## config.mk

```make
export PLATFORM = ihp-sg13g2
export DESIGN_NAME = iter_mdu_flat
export DESIGN_NICKNAME = d
export VERILOG_FILES = /design/src/rtl/iter_mdu_pkg.sv /design/src/rtl/iter_mdu_if.sv /design/src/rtl/iter_mdu_div_core.sv /design/src/rtl/iter_mdu.sv /design/src/flat_wrapper.sv
export SDC_FILE = /design/constraint.sdc
export NUM_CORES = 2
export LEC_CHECK = 0
export BUFFER_PORTS_ARGS = -buffer_cell sg13g2_buf_2
export CELL_PAD_IN_SITES_DETAIL_PLACEMENT = 1
export CELL_PAD_IN_SITES_GLOBAL_PLACEMENT = 2
export CORE_MARGIN = 17
export CORE_UTILIZATION = 41
export CTS_BUF_LIST = sg13g2_buf_8
export CTS_CLUSTER_SIZE = 8
export DETAILED_ROUTE_END_ITERATION = 6
export PLACE_DENSITY_LB_ADDON = 0.1
export SLEW_MARGIN = 40
export SYNTH_ARGS = -nofsm -noshare
export SYNTH_HDL_FRONTEND = slang
export SYNTH_SLANG_ARGS = --single-unit
export TNS_END_PERCENT = 100
```

## constraint.sdc

```tcl
create_clock -name clk -period 7.9 [get_ports clk]
set_clock_uncertainty 0.1 [all_clocks]
set_input_delay 1.58 -clock clk [delete_from_list [all_inputs] [get_ports clk]]
set_output_delay 1.58 -clock clk [all_outputs]
set_load 0.005 [all_outputs]
```

## src/rtl/iter_mdu_pkg.sv

```systemverilog
// Shared constants for the multiply/divide unit: md_sel op codes, FSM state
// encodings and the accumulate mode used when MDU_MADD_EN is defined.
package iter_mdu_pkg;

    localparam logic [3:0] MD_NONE  = 4'd0;
    localparam logic [3:0] MD_MULT  = 4'd1;
    localparam logic [3:0] MD_MULTU = 4'd2;
    localparam logic [3:0] MD_DIV   = 4'd3;
    localparam logic [3:0] MD_DIVU  = 4'd4;
    localparam logic [3:0] MD_MFHI  = 4'd5;
    localparam logic [3:0] MD_MFLO  = 4'd6;
    localparam logic [3:0] MD_MTHI  = 4'd7;
    localparam logic [3:0] MD_MTLO  = 4'd8;
    localparam logic [3:0] MD_MADD  = 4'd9;
    localparam logic [3:0] MD_MADDU = 4'd10;
    localparam logic [3:0] MD_MSUB  = 4'd11;
    localparam logic [3:0] MD_MSUBU = 4'd12;

    localparam logic [1:0] ST_IDLE = 2'd0;
    localparam logic [1:0] ST_MUL  = 2'd1;
    localparam logic [1:0] ST_DIV  = 2'd2;

    typedef enum logic [1:0] {
        ACC_SET = 2'd0,
        ACC_ADD = 2'd1,
        ACC_SUB = 2'd2
    } acc_mode_e;

    function automatic logic is_read(input logic [3:0] sel);
        return (sel == MD_MFHI) || (sel == MD_MFLO);
    endfunction

endpackage

```

## src/rtl/iter_mdu_if.sv

```systemverilog
// Operand/result bundle between the E stage and the multiply/divide unit.
// master drives operands and op code, slave (the unit) returns stall and results.
interface iter_mdu_if #(
    parameter int WIDTH = 32
);
    logic [WIDTH-1:0] d1;
    logic [WIDTH-1:0] d2;
    logic [3:0]       md_sel;
    logic             md_stall;
    logic [WIDTH-1:0] md_out;
    logic [WIDTH-1:0] hi_q;
    logic [WIDTH-1:0] lo_q;

    modport master (
        output d1, d2, md_sel,
        input  md_stall, md_out, hi_q, lo_q
    );

    modport slave (
        input  d1, d2, md_sel,
        output md_stall, md_out, hi_q, lo_q
    );
endinterface

```

## src/rtl/iter_mdu_div_core.sv

```systemverilog
// Radix-2 restoring divider on magnitudes: WIDTH shift/subtract steps after load,
// then done is held for one fix-up cycle presenting sign-corrected results.
module mdu_div_core #(
    parameter int WIDTH = 32
) (
    input  logic             clk,
    input  logic             reset,
    input  logic             load,
    input  logic             signed_op,
    input  logic [WIDTH-1:0] dividend,
    input  logic [WIDTH-1:0] divisor,
    output logic             done,
    output logic [WIDTH-1:0] quotient,
    output logic [WIDTH-1:0] remainder
);
    localparam int SW = $clog2(WIDTH + 1);

    logic             active;
    logic [SW-1:0]    steps;
    logic [WIDTH-1:0] part_rem;
    logic [WIDTH-1:0] quo_sh;
    logic [WIDTH-1:0] dmag;
    logic [WIDTH-1:0] dividend_q;
    logic             neg_q;
    logic             neg_r;
    logic             div_zero;
    logic [WIDTH:0]   trial;

    function automatic logic [WIDTH-1:0] mag(input logic [WIDTH-1:0] x, input logic s);
        return (s && x[WIDTH-1]) ? -x : x;
    endfunction

    // partial remainder stays below dmag, so a set top bit means the subtract underflowed
    assign trial = {part_rem, quo_sh[WIDTH-1]} - {1'b0, dmag};

    always_ff @(posedge clk or posedge reset) begin
        if (reset) begin
            active     <= 1'b0;
            steps      <= '0;
            part_rem   <= '0;
            quo_sh     <= '0;
            dmag       <= '0;
            dividend_q <= '0;
            neg_q      <= 1'b0;
            neg_r      <= 1'b0;
            div_zero   <= 1'b0;
        end else if (load) begin
            active     <= 1'b1;
            steps      <= SW'(WIDTH);
            part_rem   <= '0;
            quo_sh     <= mag(dividend, signed_op);
            dmag       <= mag(divisor, signed_op);
            dividend_q <= dividend;
            neg_q      <= signed_op & (dividend[WIDTH-1] ^ divisor[WIDTH-1]);
            neg_r      <= signed_op & dividend[WIDTH-1];
            div_zero   <= (divisor == '0);
        end else if (active) begin
            if (steps != '0) begin
                steps <= steps - 1'b1;
                if (!trial[WIDTH]) begin
                    part_rem <= trial[WIDTH-1:0];
                    quo_sh   <= {quo_sh[WIDTH-2:0], 1'b1};
                end else begin
                    part_rem <= {part_rem[WIDTH-2:0], quo_sh[WIDTH-1]};
                    quo_sh   <= {quo_sh[WIDTH-2:0], 1'b0};
                end
            end else begin
                active <= 1'b0;
            end
        end
    end

    assign done = active && (steps == '0);

    always_comb begin
        quotient  = neg_q ? -quo_sh : quo_sh;
        remainder = neg_r ? -part_rem : part_rem;
        if (div_zero) begin
            quotient  = '1;
            remainder = dividend_q;
        end
    end

endmodule

```

## src/rtl/iter_mdu.sv

```systemverilog
// Multiply/divide unit owning HI/LO: pipelined-latency multiply, iterative divide.
// Define MDU_MADD_EN to decode md_sel 9-12 as madd/maddu/msub/msubu.
//
// state   | meaning
// IDLE    | accepts start ops and mthi/mtlo
// MUL     | product held in tmp, counting down MULT_CYCLES
// DIV     | mdu_div_core iterating, HI/LO written on its done
module iter_mdu
    import iter_mdu_pkg::*;
#(
    parameter int WIDTH       = 32,
    parameter int MULT_CYCLES = 5
) (
    input logic       clk,
    input logic       reset,
    iter_mdu_if.slave md
);
    localparam int CNT_W = $clog2(MULT_CYCLES + 1);

    logic [1:0]         state;
    logic [CNT_W-1:0]   cnt;
    logic [WIDTH-1:0]   hi;
    logic [WIDTH-1:0]   lo;
    logic [2*WIDTH-1:0] tmp;

    logic               mul_start;
    logic               div_start;
    logic               mul_signed;
    logic               div_signed;
    logic               busy;
    logic [2*WIDTH-1:0] a_ext;
    logic [2*WIDTH-1:0] b_ext;
    logic [2*WIDTH-1:0] prod;
    logic [2*WIDTH-1:0] mul_result;
    logic               div_done;
    logic [WIDTH-1:0]   div_quo;
    logic [WIDTH-1:0]   div_rem;
`ifdef MDU_MADD_EN
    acc_mode_e          acc_mode;
`endif

    always_comb begin
        mul_start  = 1'b0;
        div_start  = 1'b0;
        mul_signed = 1'b0;
        div_signed = 1'b0;
`ifdef MDU_MADD_EN
        acc_mode   = ACC_SET;
`endif
        case (md.md_sel)
            MD_MULT:  begin mul_start = 1'b1; mul_signed = 1'b1; end
            MD_MULTU: mul_start = 1'b1;
            MD_DIV:   begin div_start = 1'b1; div_signed = 1'b1; end
            MD_DIVU:  div_start = 1'b1;
`ifdef MDU_MADD_EN
            MD_MADD:  begin mul_start = 1'b1; mul_signed = 1'b1; acc_mode = ACC_ADD; end
            MD_MADDU: begin mul_start = 1'b1; acc_mode = ACC_ADD; end
            MD_MSUB:  begin mul_start = 1'b1; mul_signed = 1'b1; acc_mode = ACC_SUB; end
            MD_MSUBU: begin mul_start = 1'b1; acc_mode = ACC_SUB; end
`endif
            default: ;
        endcase
    end

    // extending to 2*WIDTH first makes the truncated product exact for both signednesses
    assign a_ext = mul_signed ? {{WIDTH{md.d1[WIDTH-1]}}, md.d1} : {{WIDTH{1'b0}}, md.d1};
    assign b_ext = mul_signed ? {{WIDTH{md.d2[WIDTH-1]}}, md.d2} : {{WIDTH{1'b0}}, md.d2};
    assign prod  = a_ext * b_ext;

`ifdef MDU_MADD_EN
    always_comb begin
        case (acc_mode)
            ACC_ADD: mul_result = {hi, lo} + prod;
            ACC_SUB: mul_result = {hi, lo} - prod;
            default: mul_result = prod;
        endcase
    end
`else
    assign mul_result = prod;
`endif

    mdu_div_core #(
        .WIDTH(WIDTH)
    ) u_div_core (
        .clk      (clk),
        .reset    (reset),
        .load     (div_start && (state == ST_IDLE)),
        .signed_op(div_signed),
        .dividend (md.d1),
        .divisor  (md.d2),
        .done     (div_done),
        .quotient (div_quo),
        .remainder(div_rem)
    );

    always_ff @(posedge clk or posedge reset) begin
        if (reset) begin
            state <= ST_IDLE;
            cnt   <= '0;
            hi    <= '0;
            lo    <= '0;
            tmp   <= '0;
        end else begin
            case (state)
                ST_IDLE: begin
                    if (md.md_sel == MD_MTHI) hi <= md.d1;
                    if (md.md_sel == MD_MTLO) lo <= md.d1;
                    if (mul_start) begin
                        tmp   <= mul_result;
                        cnt   <= CNT_W'(MULT_CYCLES);
                        state <= ST_MUL;
                    end else if (div_start) begin
                        state <= ST_DIV;
                    end
                end
                ST_MUL: begin
                    if (cnt == CNT_W'(1)) begin
                        {hi, lo} <= tmp;
                        cnt      <= '0;
                        state    <= ST_IDLE;
                    end else begin
                        cnt <= cnt - 1'b1;
                    end
                end
                ST_DIV: begin
                    if (div_done) begin
                        hi    <= div_rem;
                        lo    <= div_quo;
                        state <= ST_IDLE;
                    end
                end
                default: state <= ST_IDLE;
            endcase
        end
    end

    assign busy        = (state != ST_IDLE);
    assign md.md_stall = mul_start | div_start | busy;
    assign md.hi_q     = hi;
    assign md.lo_q     = lo;

    always_comb begin
        md.md_out = '0;
        if (is_read(md.md_sel)) md.md_out = (md.md_sel == MD_MFHI) ? hi : lo;
    end

endmodule
```

## src/flat_wrapper.sv

```systemverilog
// flat-port wrapper written by rule: the top's interface ports become plain ports
module iter_mdu_flat import iter_mdu_pkg::*;
#(
    parameter int WIDTH       = 32,
    parameter int MULT_CYCLES = 5
)
  (clk, reset, md_d1, md_d2, md_md_sel, md_md_stall, md_md_out, md_hi_q, md_lo_q);
  iter_mdu_if #(.WIDTH(WIDTH)) md_i ();
  input logic clk;
  input logic reset;
  input wire logic [$bits(md_i.d1)-1:0] md_d1;
  input wire logic [$bits(md_i.d2)-1:0] md_d2;
  input wire logic [$bits(md_i.md_sel)-1:0] md_md_sel;
  output wire logic [$bits(md_i.md_stall)-1:0] md_md_stall;
  output wire logic [$bits(md_i.md_out)-1:0] md_md_out;
  output wire logic [$bits(md_i.hi_q)-1:0] md_hi_q;
  output wire logic [$bits(md_i.lo_q)-1:0] md_lo_q;
  assign md_i.d1 = md_d1;
  assign md_i.d2 = md_d2;
  assign md_i.md_sel = md_md_sel;
  assign md_md_stall = md_i.md_stall;
  assign md_md_out = md_i.md_out;
  assign md_hi_q = md_i.hi_q;
  assign md_lo_q = md_i.lo_q;
  iter_mdu #(.WIDTH(WIDTH), .MULT_CYCLES(MULT_CYCLES)) u_core (.clk(clk), .reset(reset), .md(md_i));
endmodule
```

==> impl_metrics.csv <==
group,metric,value,unit
outcome,outcome,"finished clean",
setup_path,worstPathRequired,7.97,ns
floorplan,fp-row-count,161,
floorplan,core-area,373000,µm²
sta,max_freq,131,MHz
cts,ctsRootBufferMaster,"buf_8",
sta,worstMarginPinSlew,0.668,ns
floorplan,initial_utilization,41.4,%
setup_path,regToRegSetupSlack,1.72,ns
sta,rsz0062_at_grt,"true",
setup_path,end_kind,"flip-flop",
logic_synthesis,synth_seq_cells,271,
logic_synthesis,avgSynthCellArea,11.1,µm²
cts,clockBufferDepth,3,
route,wl_metal3,214000,µm
sta,finalSetupViolCount,0,
route,drt-pass1-iter-count,6,
logic_synthesis,synth.distinct_cells,45,
final_layout,final_layout_size_suffix_gt1_share,6.51,%
floorplan,dieWidth,647,µm
floorplan,taps,0,
route,ant_nets,0,
setup_path,critPathMaxStageDelay,0.23,ns
setup_path,path_depth,47,
route,avgViaCountPerCell,6.40,
route,drc,0,
cts,ctsHoldBuffers,0,
route,wire_per_inst,33.6,µm
setup_path,critical_path.startpoint,"md_d2[14]",
hold_path,whs_path_depth,2,
sta,hold_viol_final,0,
global_route,grt_use_total,15.0,%
route,vias,98000,
sta,drv_fanout,0,
final_layout,final_area,164000,µm²
setup_path,worstSetupPathType,"in2reg",
hold_path,worstHoldStart,"u_core.u_div_core.dividend_q[17]",
hold_path,worstHoldEndpoint,"u_core.u_div_core.dividend_q[17]",
cts,cts_buffers,43,
global_route,grt_remaining_overflow,0,
final_layout,area_delta_synth_final,6.26,%
logic_synthesis,yosysSeqAreaShare,8.61,%
floorplan,die_area,419000,µm²
global_route,grt_max_degree,9,
setup_path,r2r_cells,38,
final_layout,final_common_cell,"xnor2_1",
final_layout,fillers,29700,
setup_path,worst-path-buf-inv,11,
cts,numClockSinks,271,
cts,clk_pin_slew_worst_paths,0.03,ns
logic_synthesis,syn-cell-area,154000,µm²
route,metal2Wirelength,266000,µm
logic_synthesis,synth_top_area_share,20.8,%
sta,maxSlewViolCount,0,
global_route,grt_pass1_vias,94400,
cts,cts_max_level,3,
setup_path,start_kind,"primary input",
route,drtIter0Drc,7012,
setup_path,r2r_end,"u_core.u_div_core.part_rem[4]",
global_route,grt_pass1_wl,732000,µm
logic_synthesis,ys_warn_count,1,
setup_path,slowest_stage,"xnor2_1",
final_layout,final_cell_mix,"2211 x xnor2_1, 2195 x nand2_1, 2191 x buf_1, 1519 x o21ai_1, 1041 x nor2_1",
final_layout,final_nets,15400,
sta,final.min_clock_period,7.61,ns
job,maxCapViolCount,0,
placed_design,hpwl,453000,µm
setup_path,r2r-start,"u_core.u_div_core.part_rem[0]",
cts,insertion_delay,0.31,ns
cts,tritoncts,"done",
logic_synthesis,synthCells,13900,
logic_synthesis,synth_fp_nets,14000,
logic_synthesis,synth_area_leader_cell,"xnor2_1",
hold_path,hold_class,"reg2reg",
route,wl_metal4,32300,µm
placed_design,gp_congestion,0.538,
sta,max-slew-margin-rel,73.4,%
placed_design,numPortBuffers,166,
floorplan,fp.dieH,647,µm
setup_path,cp.arrival,7.67,ns
route,finalWirelength,514000,µm
placed_design,place_area,159000,µm²
sta,period_share,96.3,%
floorplan,ios,167,
setup_path,path_max_fanout,7,
setup_path,crit_family,"compound AO/OA/AOI/OAI gates",
logic_synthesis,synth_area_leaders,"xnor2_1 21%, nand2_1 10%, o21ai_1 8.9%",
global_route,antenna_found_initial,8,
layout make-up:
| type | count | area [µm²] | area share [%] |
|---|---|---|---|
| multi-input combinational | 11600 | 121000 | 74.2 |
| timing repair buffer | 3004 | 26000 | 15.9 |
| sequential | 271 | 13300 | 8.11 |
| clock inverter | 1 | 5.44 | 0.00332 |
| clock buffer | 49 | 1160 | 0.706 |
| inverter | 342 | 1880 | 1.15 |
| antenna | 1 | 5.44 | 0.00332 |
synthesized netlist by cell type (all sizes together):
library cell	instances
buf	1688
nor3	200
nand3	251
nand2	2212
inv	342
a221oi	89
nor2b	197
nand4	233
mux2	133
nand3b	45
and3	80
xor2	746
a21o	323
or3	86
and4	40
dfrbpq	271
nand2b	288
xnor2	2211
mux4	2
a22oi	304
and2	316
or4	15
or2	286
o21ai	1519
nor2	1063
a21oi	973
nor4	34
per-layer routing:
layer | track usage [%] | share of wire, % | vias up
Metal4 | 1.15 | 6.3 | 60
Metal2 | 37.2 | 52 | 46400
Metal5 | 0.0505 | 0.20 | -
Metal1 | - | - | 48300
Metal3 | 23.1 | 42 | 3278
how the worst max path moves through the flow:
stage | endpoint | slack, ns
5_1_grt | u_core.tmp[62] | -0.09
3_3_place_gp | u_core.tmp[56] | -0.42
2_1_floorplan | u_core.tmp[62] | 1.18
3_5_place_dp | u_core.tmp[56] | -0.52
4_1_cts | u_core.tmp[62] | 0.06
6_report | u_core.tmp[62] | 0.29
registers in the layout, summed over array words and instances (netlist names):
name                          flops
u_core.u_div_core.dividend_q     32
u_core.u_div_core.part_rem       32
u_core.u_div_core.dmag           32
u_core.u_div_core.active          1
u_core.tmp                       64
u_core.md.lo_q                   32
u_core.u_div_core.div_zero        1
u_core.u_div_core.neg_r           1
u_core.u_div_core.quo_sh         32
u_core.cnt                        3
u_core.u_div_core.steps           6
u_core.u_div_core.neg_q           1
u_core.state                      2
u_core.md.hi_q                   32
cells by family after synthesis:
logic type,count (synthesis),share of synthesized area [%]
buffers and inverters,2030,12.8
xor gates and xnor gates,2957,27.8
muxes,135,1.62
and+or+nand+nor,5346,28.7
DFF,271,8.61
AOI/OAI and AO/OA,3208,20.4
timing repair:
item                       in CTS  in global routing
resized for setup               0                190
pin swaps                       3                283
setup buffers                   4                285
setup endpoints to repair       4                 12
worst min-delay path: stages (launching register included):
cell and delay (ns):
dfrbpq_1 0.18, nand2_1 0.04, o21ai_1 0.04
through the flow:
| step | worst slack [ns] | hold slack (ns) | utilization [%] | instances | setup TNS, ns |
|---|---|---|---|---|---|
| after floorplan | 1.18 | 0.160 | - | 13900 | 0 |
| after global placement | -0.418 | 0.172 | 42.8 | 15000 | -2.12 |
| after detailed placement | -0.516 | 0.177 | 42.8 | 15000 | -3.11 |
| after CTS | 0.0568 | 0.187 | 43.1 | 15000 | 0 |
| after global routing | -0.0926 | 0.198 | 43.9 | 15300 | -0.382 |
| final | 0.291 | 0.185 | 43.9 | 15300 | 0 |
Power is not shown: default switching activity piles up to over one toggle a cycle in this logic, so the estimate is an artifact.
